[src/rtl/qkd_pkg.sv]
// Shared BB84 definitions: qubit/basis encodings, sifting FSM states and
// the measurement and LFSR step helpers used by both link ends.
package qkd_pkg;

    localparam logic [1:0]  QB_ZERO           = 2'b00;
    localparam logic [1:0]  QB_PLUS           = 2'b01;
    localparam logic [1:0]  QB_ONE            = 2'b10;
    localparam logic [1:0]  QB_MINUS          = 2'b11;
    localparam logic        BASIS_RECT        = 1'b0;
    localparam logic        BASIS_DIAG        = 1'b1;
    localparam logic [15:0] LFSR_DEFAULT_SEED = 16'hACE1;

    typedef enum logic [2:0] {
        IDLE       = 3'd0,
        RECV       = 3'd1,
        ANNOUNCE   = 3'd2,
        WAIT_ALICE = 3'd3,
        DONE       = 3'd4
    } sift_state_e;

    // qubit[0] is the encoding basis and qubit[1] the bit; a wrong basis yields the fill bit
    function automatic logic meas_bit(input logic [1:0] qb, input logic basis, input logic fill);
        logic m;
        if (qb[0] == basis) begin
            m = qb[1];
        end else begin
            m = fill;
        end
        return m;
    endfunction

    // Right-shifting Fibonacci form of x^16+x^14+x^13+x^11+1
    function automatic logic [15:0] lfsr16_next(input logic [15:0] s);
        return {s[0] ^ s[2] ^ s[3] ^ s[5], s[15:1]};
    endfunction

endpackage

[src/rtl/qkd_lfsr16.sv]
// 16-bit Fibonacci LFSR with enable; shared by the Alice and Bob sequencers.
import qkd_pkg::*;

module qkd_lfsr16 #(
    parameter logic [15:0] SEED = LFSR_DEFAULT_SEED
) (
    input  logic        clk,
    input  logic        rst_n,
    input  logic        adv,
    output logic [15:0] state
);

    // An all-zero seed would lock the register up, so it falls back to the default
    localparam logic [15:0] SEED_EFF = (SEED == 16'h0000) ? LFSR_DEFAULT_SEED : SEED;

    logic [15:0] lfsr_r;

    // Shift register: advances only when enabled
    always_ff @(posedge clk) begin
        if (!rst_n) begin
            lfsr_r <= SEED_EFF;
        end else if (adv) begin
            lfsr_r <= lfsr16_next(lfsr_r);
        end
    end

    assign state = lfsr_r;

endmodule

[src/rtl/bob_sift_ctrl.sv]
// Receiver-side BB84 sequencer: random-basis measurement, basis announce,
// sifting against Alice's basis and key accumulation.
import qkd_pkg::*;

module bob_sift_ctrl #(
    parameter int          KEY_LEN   = 16,
    parameter int          TIMEOUT   = 255,
    parameter logic [15:0] LFSR_SEED = 16'hACE1
) (
    input  logic               clk,
    input  logic               rst_n,
    input  logic               start,
    input  logic               qubit_valid,
    output logic               qubit_ready,
    input  logic [1:0]         qubit,
    output logic               bob_basis,
    output logic               bob_basis_valid,
    input  logic               alice_basis,
    input  logic               alice_basis_valid,
    output logic [KEY_LEN-1:0] key,
    output logic [6:0]         key_count,
    output logic [15:0]        discard_count,
    output logic               done
);

    localparam logic [6:0]  KEY_LEN_C  = 7'(KEY_LEN);
    localparam logic [15:0] TIMEOUT_M1 = 16'(TIMEOUT - 1);

    sift_state_e        state_r, state_s;
    logic [15:0]        lfsr_s;
    logic               lfsr_unused_s;
    logic               accept_s, match_s, expire_s, key_full_s;
    logic               clear_s, keep_s, drop_s;
    logic               ready_s, strobe_s, done_s;
    logic               qubit_ready_r, bob_basis_r, bob_basis_valid_r, done_r;
    logic               meas_r;
    logic [15:0]        timer_r;
    logic [KEY_LEN-1:0] key_r;
    logic [6:0]         key_count_r;
    logic [15:0]        discard_count_r;

    qkd_lfsr16 #(.SEED(LFSR_SEED)) u_lfsr (
        .clk   (clk),
        .rst_n (rst_n),
        .adv   (accept_s),
        .state (lfsr_s)
    );

    // Only the two low LFSR bits feed the measurement
    assign lfsr_unused_s = ^lfsr_s[15:2];

    assign accept_s   = (state_r == RECV) && qubit_valid;
    assign match_s    = alice_basis_valid && (alice_basis == bob_basis_r);
    assign expire_s   = (timer_r == TIMEOUT_M1);
    assign key_full_s = ((key_count_r + 7'd1) == KEY_LEN_C);

    // State register
    always_ff @(posedge clk) begin
        if (!rst_n) begin
            state_r <= IDLE;
        end else begin
            state_r <= state_s;
        end
    end

    // Next-state logic; a valid answer on the expiry cycle wins over the timeout
    always_comb begin
        state_s = state_r;
        case (state_r)
            IDLE:       state_s = start ? RECV : IDLE;
            RECV:       state_s = qubit_valid ? ANNOUNCE : RECV;
            ANNOUNCE:   state_s = WAIT_ALICE;
            WAIT_ALICE: begin
                if (alice_basis_valid) begin
                    state_s = (match_s && key_full_s) ? DONE : RECV;
                end else if (expire_s) begin
                    state_s = RECV;
                end else begin
                    state_s = WAIT_ALICE;
                end
            end
            DONE:       state_s = start ? RECV : DONE;
            default:    state_s = IDLE;
        endcase
    end

    // Output/control decode; status flags are computed for the next state so they register cleanly
    always_comb begin
        ready_s  = (state_s == RECV);
        strobe_s = (state_s == ANNOUNCE);
        done_s   = (state_s == DONE);
        clear_s  = 1'b0;
        keep_s   = 1'b0;
        drop_s   = 1'b0;
        if (state_r == WAIT_ALICE) begin
            keep_s = match_s;
            drop_s = alice_basis_valid ? !match_s : expire_s;
        end else if ((state_r == IDLE) || (state_r == DONE)) begin
            clear_s = start;
        end else begin
            clear_s = 1'b0;
        end
    end

    // Registered status outputs
    always_ff @(posedge clk) begin
        if (!rst_n) begin
            qubit_ready_r     <= 1'b0;
            bob_basis_valid_r <= 1'b0;
            done_r            <= 1'b0;
        end else begin
            qubit_ready_r     <= ready_s;
            bob_basis_valid_r <= strobe_s;
            done_r            <= done_s;
        end
    end

    // Measurement latch, reply timer and key/discard accounting
    always_ff @(posedge clk) begin
        if (!rst_n) begin
            bob_basis_r     <= 1'b0;
            meas_r          <= 1'b0;
            timer_r         <= 16'd0;
            key_r           <= '0;
            key_count_r     <= 7'd0;
            discard_count_r <= 16'd0;
        end else begin
            if (accept_s) begin
                bob_basis_r <= lfsr_s[0];
                meas_r      <= meas_bit(qubit, lfsr_s[0], lfsr_s[1]);
            end
            if (state_r == ANNOUNCE) begin
                timer_r <= 16'd0;
            end else if (state_r == WAIT_ALICE) begin
                timer_r <= timer_r + 16'd1;
            end
            if (clear_s) begin
                key_r           <= '0;
                key_count_r     <= 7'd0;
                discard_count_r <= 16'd0;
            end else begin
                if (keep_s) begin
                    for (int i = 0; i < KEY_LEN; i++) begin
                        if (key_count_r == 7'(i)) begin
                            key_r[i] <= meas_r;
                        end
                    end
                    key_count_r <= key_count_r + 7'd1;
                end
                if (drop_s && (discard_count_r != 16'hFFFF)) begin
                    discard_count_r <= discard_count_r + 16'd1;
                end
            end
        end
    end

    assign qubit_ready     = qubit_ready_r;
    assign bob_basis       = bob_basis_r;
    assign bob_basis_valid = bob_basis_valid_r;
    assign key             = key_r;
    assign key_count       = key_count_r;
    assign discard_count   = discard_count_r;
    assign done            = done_r;

endmodule

[config.mk]
export PLATFORM = ihp-sg13g2
export DESIGN_NAME = bob_sift_ctrl
export DESIGN_NICKNAME = d
export VERILOG_FILES = /design/src/rtl/qkd_pkg.sv /design/src/rtl/qkd_lfsr16.sv /design/src/rtl/bob_sift_ctrl.sv
export SDC_FILE = /design/constraint.sdc
export NUM_CORES = 1
export LEC_CHECK = 0
export ABC_AREA = 1
export BUFFER_PORTS_ARGS = -buffer_cell sg13g2_buf_2
export CORE_UTILIZATION = 58
export CTS_CLUSTER_SIZE = 8
export DETAILED_ROUTE_END_ITERATION = 8
export PLACE_DENSITY = 0.9
export SYNTH_ARGS = -nofsm -noshare
export SYNTH_HDL_FRONTEND = slang
export SYNTH_SLANG_ARGS = --single-unit
[constraint.sdc]
create_clock -name clk -period 1.95 [get_ports clk]
set_clock_uncertainty 0.1 [all_clocks]
set_input_delay 0.39 -clock clk [delete_from_list [all_inputs] [get_ports clk]]
set_output_delay 0.39 -clock clk [all_outputs]
set_load 0.01 [all_outputs]
# --- After elaboration in Yosys (flattened, before gate mapping) ---
# Index checks and enable logic that the tools add are counted.
word_totals:
  inputBits: 8
  out_inout_bits: 43
  ff_bits: 79
classes:
  n_bitwise: 4
  reduce_logical: 26
  eq_ne: 27
  muxes: 13
  add_sub_neg: 3
ops:
  columns: ["op", "count"]
  rows:
  - ["equality test 7 x 4 -> 1 bit, second input constant", 8]
  - ["adder 16 x 1 -> 16 bit, second input constant", 2]
  - ["AND reduction 2 bit", 16]
  - ["equality test 7 x 3 -> 1 bit, second input constant", 4]
  - ["equality test 16 x 8 -> 1 bit, second input constant", 1]
  - ["!= test 16 bit, second input constant", 1]
  - ["one-hot mux 3 bit (5 select lines)", 1]
  - ["equality test 7 x 2 -> 1 bit, second input constant", 2]
  - ["equality test 3 x 2 -> 1 bit, second input constant", 3]
  - ["2-to-1 mux 3 bit", 3]
  - ["adder 7 x 1 -> 7 bit, second input constant", 1]
  - ["equality test 7 x 1 -> 1 bit, second input constant", 1]
  - ["equality test 7 x 5 -> 1 bit, second input constant", 1]
  - ["logical NOT 7 bit", 1]
  - ["2-to-1 mux 1 bit", 7]
  - ["equality test 3 x 1 -> 1 bit, second input constant", 2]
  - ["equality test 3 bit, second input constant", 2]
  - ["logical AND 1 bit", 4]
  - ["2-to-1 mux 2 bit", 2]
  - ["OR reduction 2 bit", 2]
  - ["logical NOT 3 bit", 1]
  - ["bitwise XOR 1 bit", 3]
  - ["equality test 1 bit", 2]
  - ["logical NOT 1 bit", 1]
  - ["other kinds (2)", 2]

# --- Longest topological paths before layout ---
# Gate-level depths: netlist of run 1.
logic_depth:
  depth_word: 7
  mapped_depth: 12
  mapped_depth_nobuf: 12

# --- Modules after synthesis ---
# Synthesis of run 1 repeated with hierarchy kept, for this count alone.
hier_totals:
  hier_cells: 456
  hier_area_um2: 7119.7
by_module_without_submodules:
  columns: ["module", "cells_each", "area_each_um2", "n_inst", "seq_area_each_um2"]
  rows:
  - ["bob_sift_ctrl", 384, 5700.8, 1, 3037.3]
  - ["qkd_lfsr16", 72, 1418.9, 1, 783.8]

# --- Worst setup path before layout of run 1 ---
# Ideal clock, no wire load.
synth_timing:
  path_type: "flip-flop to flip-flop"
  start: "register discard_count_r[0], in the netlist discard_count[0]"
  end: "register discard_count_r[7], in the netlist discard_count[7]"
  t_required_ns: 1.731
  t_arrival_ns: 1.510
  stages_incl_launch_ff: 13
  n_path_buf: 2
  slack_ns: 0.221
  setup_time_ns: 0.119
  path_cell_list: "dfrbpq_1 > nand2_2 > nor3_2 > nand4_1 > nor3_2 > nand4_1 > nor3_2 > nand3_1 > buf_4 > buf_8 > nand3_1 > nand2_1 > nor2_2"
synth_via:
  elab_chain_cells: 2
synth_rtl:
  columns: ["element", "line", "source"]
  rows:
  - ["start, declared", "bob_sift_ctrl.sv:40", "logic [15:0] discard_count_r;"]
  - ["start signal, assigned", "bob_sift_ctrl.sv:151", "discard_count_r <= discard_count_r + 16'd1;"]
  - ["parallel branches: the longest is 2 deep, another holds adder 16 x 1 -> 16 bit", null, null]
# Several ways; the timed one is not identified.
# A chain may end at the register's enable or synchronous reset.

# --- Final worst setup path of run 1 ---
layout_timing:
  start: "register discard_count_r[0], in the netlist discard_count[0]"
  end: "register discard_count_r[8], in the netlist discard_count[8]"
# Same word-level chain as after synthesis.

==> flow_summary.yaml, run 1 <==
finish:
  drive_above_1_share_pct: 13.83
  areaGrowthSynthToFinish_pct: 22.43
  postLayoutCoreUtil_pct: 73.78
  diodes: 0
  multiInputGateArea_um2: 2613
  layout.area.seq_um2: 3828
  finish.net_count: 630
  nFillCells: 499
sta:
  setup_violations: 6
  rel_slew_slack_pct: 86.09
  drv_fanout: 1
  timing.final.max_slew_violations: 0
  hold_viol_final: 0
  period_minus_slack_ns: 1.963
  achievable-frequency_mhz: 509.4
  totalNegativeSetupSlack_ns: -0.04806
  post-route-worst-setup-slack_ns: -0.01296
  rsz_0062_raised_after_global_routing: "true"
  final_min_period_over_clock_period_pct: 100.7
  tightest_slew_ns: 0.3487
die:
  floorplan.die_area_um2: 20940
  core_area_um2: 11580
  die_wd_um: 144.7
  initial_core_util_pct: 60.26
  well_tap_count: 0
  placement_rows: 28
  die_y_um: 144.7
  floorplan.io_pins: 51
route:
  wl_metal3_um: 4761
  drc: 0
  first_iter_violations: 265
  metal4_wirelength_um: 594
  metal2Wirelength_um: 7110
  route.detailed.wl_per_inst_um: 20.06
  routed_via_density: 5.466
  drtAntennaViolNets: 0
  detail_route.wirelength_um: 12480
  vias: 3400
  firstDrtPassIters: 4
global_route:
  global_route.overflow_total: 0
  grtUsageTotal_pct: 8.142
  grt_pass1_vias: 3302
  wire_length_of_the_first_global_routing_pass_um: 19770
  number_of_antenna_violations_at_the_first_check_in_global_routing: 0
  grt_start_max_net_pins: 17
setup_path:
  cp_data_required_time_ns: 2.06
  cp_max_fo: 6
  critPathKind: "flip-flop to flip-flop"
  worstRegToRegCells: 11
  timing.critical_path.to_type: "flip-flop"
  crit_arrival_ns: 2.07
  setup.worst_path.start_class: "flip-flop"
logic_synthesis:
  muxShareOfSynthArea_pct: 0
  warnings_synthesis: 1
  yosysUniqueCellTypes: 27
  synth_compound_gate_area_share_pct: 10.74
  post_synth_main_area_contributors: "sg13g2_dfrbpq_1 (55%), sg13g2_a21oi_1 (6.5%), sg13g2_nor3_1 (6.2%)"
  postSynthCellCount: 452
  synth-simple-area-share_pct: 23.68
  synthesis.area_um2: 6980
  synth_top_cells_by_count: "sg13g2_dfrbpq_1 (78), sg13g2_inv_1 (71), sg13g2_nor2_1 (54), sg13g2_a21oi_1 (50), sg13g2_nor3_1 (48)"
  synth_top_cell_area_share_pct: 54.74
  synth.yosys.seq_area_share_pct: 54.74
  synth_largest_area_cell: "sg13g2_dfrbpq_1"
  synth_seq_cells: 78
  synth_most_common_cell: "sg13g2_dfrbpq_1"
  combinational_family_with_the_most_area_after_synthesis: "simple AND/OR/NAND/NOR gates"
  post_synth_xor_area_fraction_pct: 2.911
  dominantRegCellSynth: "sg13g2_dfrbpq_1"
  postSynthAreaPerCell_um2: 15.44
cts:
  cts.sink_count: 78
  worst_skew_pair.late_latency_ns: 0.34
  cts_max_path_buffers: 2
  ctsHtreeMaxLevel: 4
  cts_tree: "built"
  root_buffer: "sg13g2_buf_4"
  path_clk_slew_ns: 0.03
  cts_inserted_buffers: 17
status:
  run_status: "complete, but fails checks"
  failed_checks: "fanout limit, setup timing"
pwr:
  pwr_density_cell_nw_per_um2: 396.1
  ir_worst_vdd_mv: 6.523
  leakage_nw: 238.0
flow_run:
  drv.max_cap_violation_count: 0
placed_design:
  globalplace.congestion: 0.5213
  hpwl_um: 9423
  io_buffer_count: 50
worst_hold_path:
  hold_depth: 2
  worst_hold_path_type: "primary input to flip-flop"
## state kept, by name, indices dropped and copies added, names as in the netlist
| name | flops |
|---|---|
| bob_basis | 1 |
| bob_basis_valid | 1 |
| discard_count | 16 |
| key | 16 |
| key_count | 7 |
| meas_r | 1 |
| qubit_ready | 1 |
| state_r | 3 |
| timer_r | 16 |
| u_lfsr.state | 16 |
## kinds of logic after synthesis
family | Yosys count
XOR/XNOR | 14
AO/OA/AOI/OAI | 82
buffers and inverters | 87
flip-flops | 78
other | 1
AND/OR/NAND/NOR | 190
## metrics by stage
step / std cells / instance area (um^2) / hold WS [ns] / power (mW) / worst slack [ns]
2_1_floorplan: 529 / 7539 / 0.1665 / 2.333 / 0.2207
3_3_place_gp: 594 / 8061 / 0.1759 / 2.367 / 0.1790
3_5_place_dp: 594 / 8061 / 0.1777 / 2.375 / 0.07297
4_1_cts: 613 / 8464 / 0.1387 / 3.401 / 0.02778
5_1_grt: 622 / 8546 / 0.1262 / 3.489 / -0.1635
6_report: 622 / 8546 / 0.1494 / 3.385 / -0.01296
## cell usage in the layout, fill, tap and decap left out, drive strengths merged
| master | synthesis | final |
|---|---|---|
| a221oi | 1 | 1 |
| nor4 | 3 | 3 |
| nor2b | 4 | 4 |
| a21oi | 50 | 50 |
| dfrbpq | 78 | 78 |
| nor3 | 54 | 54 |
| buf | 15 | 106 |
| nand4 | 5 | 5 |
| and2 | 3 | 3 |
| nand3b | 3 | 3 |
| xor2 | 1 | 1 |
| nand2b | 1 | 1 |
| xnor2 | 13 | 13 |
| tiehi | 1 | 78 |
| nand3 | 19 | 19 |
| o21ai | 31 | 31 |
| nand2 | 37 | 37 |
| and3 | 3 | 3 |
| inv | 72 | 74 |
| nor2 | 58 | 58 |
## worst paths after layout
kind / endpoint / start / slack, ns
worst min register to register: key[6] / key[6] / 0.18
worst min-delay path: state_r[1] / rst_n / 0.15
worst max-delay path: discard_count[8] / discard_count[0] / -0.01
worst max register to register: discard_count[8] / discard_count[0] / -0.01
## area by class of cell
type	instances	share of cell area (%)
inverters	72	4.650
clock buffers	17	4.586
clock inverters	2	0.1274
tie cells	78	6.624
multi-input cells	286	30.57
flip-flops and latches	78	44.80
repair buffers	89	8.641
## report_power, final
group	internal [mW]	switching, mW	total, mW
registers	2.20	0.0166	2.21
logic	0.0448	0.102	0.147
clock network	0.621	0.403	1.02
## worst max-delay path: stages, from the launching register on
cell and delay [ns]:
sg13g2_dfrbpq_2 0.20, sg13g2_nand2_2 0.07, sg13g2_nor3_2 0.16, sg13g2_nand4_1 0.21
sg13g2_nor3_2 0.15, sg13g2_nand4_1 0.17, sg13g2_nor3_2 0.16, sg13g2_nand3_1 0.26
sg13g2_buf_1 0.18, sg13g2_nand3_1 0.06, sg13g2_nand2_1 0.05, sg13g2_nor2_1 0.05
## layer usage
layer / global-route usage (%) / up-vias / part of all wire [%]
Metal1: - / 1806 / -
Metal2: 22.76 / 1472 / 57
Metal3: 11.14 / 120 / 38
Metal4: 0.1746 / 2 / 4.8
Metal5: 0 / - / 0.10
## repair_timing
action	CTS	global route
hold buffers	0	0
setup buffers	0	9
gates resized for setup	0	6
setup endpoints to repair	0	16
Note: power is estimated with default switching activity, not from simulation.
==> run 2, diff against run 1 <==
- ABC_AREA: 1 -> 0
==> flow_summary.yaml, run 2 <==
logic_synthesis:
  synth_largest_area_cell: "sg13g2_dfrbpq_1"
  yosysUniqueCellTypes: 30
  postSynthCellCount: 413
  postSynthAreaPerCell_um2: 17.27
  synth_top_cells_by_count: "sg13g2_dfrbpq_1 (78), sg13g2_nand2_1 (55), sg13g2_nor2_1 (47), sg13g2_and2_1 (26), sg13g2_nand3_1 (26)"
  warnings_synthesis: 1
  synth_seq_cells: 78
  synth.yosys.seq_area_share_pct: 53.57
  synth_top_cell_area_share_pct: 53.57
  synthesis.area_um2: 7132
  synth_most_common_cell: "sg13g2_dfrbpq_1"
  post_synth_main_area_contributors: "sg13g2_dfrbpq_1 (54%), sg13g2_mux2_1 (6.4%), sg13g2_nand2_1 (5.6%)"
  dominantRegCellSynth: "sg13g2_dfrbpq_1"
placed_design:
  hpwl_um: 9699
  globalplace.congestion: 0.4847
  io_buffer_count: 50
  pre_cts_slack_ns: 0.1437
finish:
  multiInputGateArea_um2: 3095
  finish.net_count: 576
  layout_common_cells: "sg13g2_dfrbpq_1 (78), sg13g2_tiehi (78), sg13g2_nand2_1 (55)"
  nFillCells: 507
  drive_above_1_share_pct: 12.15
  areaGrowthSynthToFinish_pct: 20.58
  layout.area.seq_um2: 3821
  diodes: 0
cts:
  cts.repair.resized: 0
  cts_tree: "built"
  cts_inserted_buffers: 17
  cts.sink_count: 78
  ctsHtreeMaxLevel: 4
  worst_skew_pair.late_latency_ns: 0.33
  count_of_hold_fix_buffers_inserted_at_cts: 0
  cts_max_path_buffers: 2
  cts_setup_buffers: 0
  path_clk_slew_ns: 0.03
  root_buffer: "sg13g2_buf_4"
sta:
  final_min_period_over_clock_period_pct: 84.06
  drv_fanout: 1
  holdWs_ns: 0.1866
  timing.final.max_slew_violations: 0
  hold_viol_final: 0
  totalNegativeSetupSlack_ns: 0
  post-route-worst-setup-slack_ns: 0.3109
  tightest_slew_ns: 0.3984
  period_minus_slack_ns: 1.639
  rel_slew_slack_pct: 84.11
  achievable-frequency_mhz: 610.1
  setup_violations: 0
  rsz_0062_raised_after_global_routing: "false"
route:
  metal2Wirelength_um: 6804
  vias: 3254
  wl_metal3_um: 5207
  metal4_wirelength_um: 507
  firstDrtPassIters: 4
  routed_via_density: 5.729
  drtAntennaViolNets: 0
  drc: 0
  detail_route.wirelength_um: 12520
  first_iter_violations: 227
  route.detailed.wl_per_inst_um: 22.04
global_route:
  grt_start_max_net_pins: 17
  wire_length_of_the_first_global_routing_pass_um: 20580
  number_of_antenna_violations_at_the_first_check_in_global_routing: 0
  global_route.overflow_total: 0
  grt_pass1_vias: 3308
  grtUsageTotal_pct: 8.441
status:
  failed_checks: "fanout limit"
  run_status: "complete, but fails checks"
flow_run:
  drv.max_cap_violation_count: 0
die:
  floorplan.die_area_um2: 21280
  floorplan.io_pins: 51
  die_wd_um: 145.9
  placement_rows: 28
  core_area_um2: 11680
  initial_core_util_pct: 61.04
  die_y_um: 145.9
  well_tap_count: 0
setup_path:
  cp_max_fo: 8
  r2r_slack_ns: 0.31
  crit_arrival_ns: 1.75
  timing.critical_path.to_type: "flip-flop"
  critPathKind: "flip-flop to flip-flop"
  setup.worst_path.start_class: "flip-flop"
  cp_data_required_time_ns: 2.06
pwr:
  ir_worst_vdd_mv: 4.754
  pwr_density_cell_nw_per_um2: 391.0
  leakage_nw: 241.2
  overall_power_of_the_completed_layout_mw: 3.363
worst_hold_path:
  worst_hold_path_type: "primary input to flip-flop"
run 2: changes by cell type after synthesis, sizes merged, moves of 16 or more:
| cell | change |
|---|---|
| a21oi | -30 |
| and2 | +23 |
| inv | -60 |
| mux2 | +25 |
| nand2 | +18 |
| nor3 | -34 |
| o21ai | -23 |
| xor2 | +16 |
run 2: logic make-up after synthesis:
group,after synthesis,share of synthesized area (%)
multiplexers,25,6.360
AO/OA/AOI/OAI,35,4.986
other,1,0.1018
flip-flops,78,53.57
buffers and inverters,30,2.925
XOR/XNOR,25,5.088
AND/OR/NAND/NOR,219,26.97
run 2: where the power goes:
part	internal [mW]	total (mW)	switching, mW
sequential	2.18	2.20	0.0146
combinational	0.0448	0.142	0.0971
clock	0.620	1.02	0.402
total	2.85	3.36	0.514
run 2: stage by stage:
stage | instance area (um^2) | utilization [%] | std cells
finish | 8600 | 73.60 | 568
global route | 8600 | 73.60 | 568
CTS | 8600 | 73.60 | 568
detailed placement | 8197 | 70.16 | 549
global placement | 8197 | 70.16 | 549
floorplan | 7691 | - | 490
run 2: critical path, stage by stage, from the launching register on:
cell and delay (ns):
sg13g2_dfrbpq_1 0.22, sg13g2_or4_1 0.22, sg13g2_nor4_1 0.19, sg13g2_a21oi_2 0.18, sg13g2_buf_1 0.18, sg13g2_nor4_1 0.22, sg13g2_mux2_1 0.20
run 2: path summary, 6_finish.rpt:
| check | from | end | cells after the start |
|---|---|---|---|
| hold / removal | qubit_valid | state_r[1] | 3 |
| setup / recovery | timer_r[0] | discard_count[1] | 6 |
| setup reg to reg | timer_r[0] | discard_count[1] | 6 |
| hold reg to reg | key[12] | key[12] | 2 |
run 2: area by class of cell:
| class | count | share of cell area, % |
|---|---|---|
| clock buffer | 17 | 4.557 |
| clock inverter | 2 | 0.1266 |
| inverter | 12 | 0.7595 |
| multi-input combinational | 304 | 35.99 |
| sequential | 78 | 44.43 |
| tie | 78 | 6.582 |
| timing repair buffer | 77 | 7.553 |
run 2: metal layers:
layer	part of all wire (%)	GRT usage, %	vias up
Metal3	42	11.94	89
Metal5	0	0	-
Metal4	4.0	0.3896	0
Metal2	54	22.86	1459
Metal1	-	-	1706
==> run 3, diff against run 2 <==
- ABC_AREA: 0 -> 1
- clock period: 1.95 -> 1.65 ns (I/O delays scaled with it)
==> flow_summary.yaml, run 3 (synthesis gave the netlist of run 1 again) <==
status:
  run_status: "complete, but fails checks"
  failed_checks: "fanout limit, setup timing"
placed_design:
  hpwl_um: 9241
  globalplace.congestion: 0.4906
  io_buffer_count: 50
pwr:
  ir_worst_vdd_mv: 5.640
  leakage_nw: 214.5
  overall_power_of_the_completed_layout_mw: 4.142
  pwr_density_cell_nw_per_um2: 456.8
setup_path:
  cp_data_required_time_ns: 1.77
  setup.worst_path.start_class: "flip-flop"
  crit_arrival_ns: 2.10
  cpPeakStageDelay_ns: 0.19
  critPathTopFamily: "buffers and inverters"
  critical-path-top-cell-by-count: "sg13g2_buf_1"
  critPathKind: "flip-flop to flip-flop"
  cp_slowest_cell: "sg13g2_dfrbpq_2"
  crit_buf_inv: 11
  cp_max_fo: 3
  timing.critical_path.to_type: "flip-flop"
  timing.critical_path.cells: "nand2_2 -> nor3_2 -> buf_1 -> buf_1 -> buf_1 -> buf_1 -> buf_1 -> buf_1 -> buf_1 -> buf_1 -> buf_1 -> buf_1 -> buf_1 -> nand2_1 -> nor3_2 -> nand3_1 -> nand2_1 -> nor2_1"
die:
  floorplan.io_pins: 51
  die_wd_um: 144.7
  floorplan.die_area_um2: 20940
  die_y_um: 144.7
  initial_core_util_pct: 60.26
  core_area_um2: 11580
  well_tap_count: 0
  placement_rows: 28
finish:
  layout_common_cells: "sg13g2_buf_1 (85), sg13g2_tiehi (78), sg13g2_inv_1 (72), sg13g2_dfrbpq_1 (72), sg13g2_buf_2 (54)"
  finish.net_count: 669
  areaGrowthSynthToFinish_pct: 29.92
  mostFrequentLayoutCell: "sg13g2_buf_1"
  drive_above_1_share_pct: 17.95
  nFillCells: 457
  diodes: 0
sta:
  tightest_slew_ns: 0.2473
  setup_violations: 16
  final_min_period_over_clock_period_pct: 119.9
  rsz_0062_raised_after_global_routing: "true"
  post-route-worst-setup-slack_ns: -0.3287
  period_minus_slack_ns: 1.979
  achievable-frequency_mhz: 505.4
  totalNegativeSetupSlack_ns: -2.820
  drv_fanout: 1
  rel_slew_slack_pct: 90.14
  hold_viol_final: 0
  timing.final.max_slew_violations: 0
global_route:
  wire_length_of_the_first_global_routing_pass_um: 20840
  number_of_antenna_violations_at_the_first_check_in_global_routing: 0
  grt_pass1_vias: 3403
  grt_start_max_net_pins: 17
  grtUsageTotal_pct: 8.590
  global_route.overflow_total: 0
cts:
  root_buffer: "sg13g2_buf_4"
  worst_skew_pair.late_latency_ns: 0.34
  cts_max_path_buffers: 2
  ctsHtreeMaxLevel: 4
  cts_tree: "built"
  cts.sink_count: 78
  cts_inserted_buffers: 17
  path_clk_slew_ns: 0.04
  count_of_hold_fix_buffers_inserted_at_cts: 0
route:
  first_iter_violations: 439
  detail_route.wirelength_um: 14330
  firstDrtPassIters: 4
  vias: 3768
  routed_via_density: 5.591
  route.detailed.wl_per_inst_um: 21.27
  drc: 0
  drtAntennaViolNets: 0
worst_hold_path:
  worst_hold_path_type: "primary input to flip-flop"
flow_run:
  drv.max_cap_violation_count: 0
==> run 3: timing repair <==
item,in CTS,in global routing
setup buffers,7,35
resized for setup,8,25
setup endpoints to repair,16,23
pin swaps,3,17
==> run 3: through the flow <==
step,cells,utilization (%),hold slack (ns),instance area [um^2],worst slack (ns)
after floorplan,529,-,0.1665,7557,-0.04630
after global placement,602,70.33,0.1755,8147,0.06037
after detailed placement,602,70.33,0.1781,8147,-0.04230
after CTS,641,75.34,0.07702,8727,-0.0001001
after global routing,674,78.29,0.05375,9068,-0.3970
final,674,78.29,0.08412,9068,-0.3287
==> run 3: layout make-up <==
class	instances	area (um^2)	area share, %
Timing Repair Buffer	128	1041	11.48
Clock inverter	2	10.89	0.1200
Clock buffer	30	486.3	5.362
Tie cell	78	566.1	6.242
Inverter	72	399.2	4.402
Multi-Input combinational cell	286	2732	30.13
Sequential cell	78	3832	42.26
==> run 3: final timing paths <==
kind | from | end | slack (ns) | cells after the start
min reg2reg | key[12] | key[12] | 0.19 | 2
max | discard_count[0] | discard_count[6] | -0.33 | 18
max reg2reg | discard_count[0] | discard_count[6] | -0.33 | 18
min | rst_n | state_r[1] | 0.08 | 2
==> run 3: worst register-to-register path, stage delays in order, from the launching register on <==
cell,delay [ns]
sg13g2_dfrbpq_2,0.19
sg13g2_nand2_2,0.07
sg13g2_nor3_2,0.12
sg13g2_buf_1,0.10
sg13g2_buf_1,0.06
sg13g2_buf_1,0.07
sg13g2_buf_1,0.08
sg13g2_buf_1,0.08
sg13g2_buf_1,0.07
sg13g2_buf_1,0.08
sg13g2_buf_1,0.07
sg13g2_buf_1,0.07
sg13g2_buf_1,0.07
sg13g2_buf_1,0.10
sg13g2_nand2_1,0.12
sg13g2_nor3_2,0.17
sg13g2_nand3_1,0.14
sg13g2_nand2_1,0.06
sg13g2_nor2_1,0.04
==> run 3: power breakdown <==
part | switching [mW] | internal, mW
clock | 0.524 | 0.823
combinational | 0.125 | 0.0554
sequential | 0.0185 | 2.60
total | 0.668 | 3.47
==> run 3: routing by layer <==
metal	wire length, um	up-vias	GRT usage, %	share of wire, %
Metal3	5502	219	11.77	38
Metal2	7400	1651	23.13	52
Metal1	-	1890	-	-
Metal4	1394	8	1.047	9.7
Metal5	35	-	0	0.24
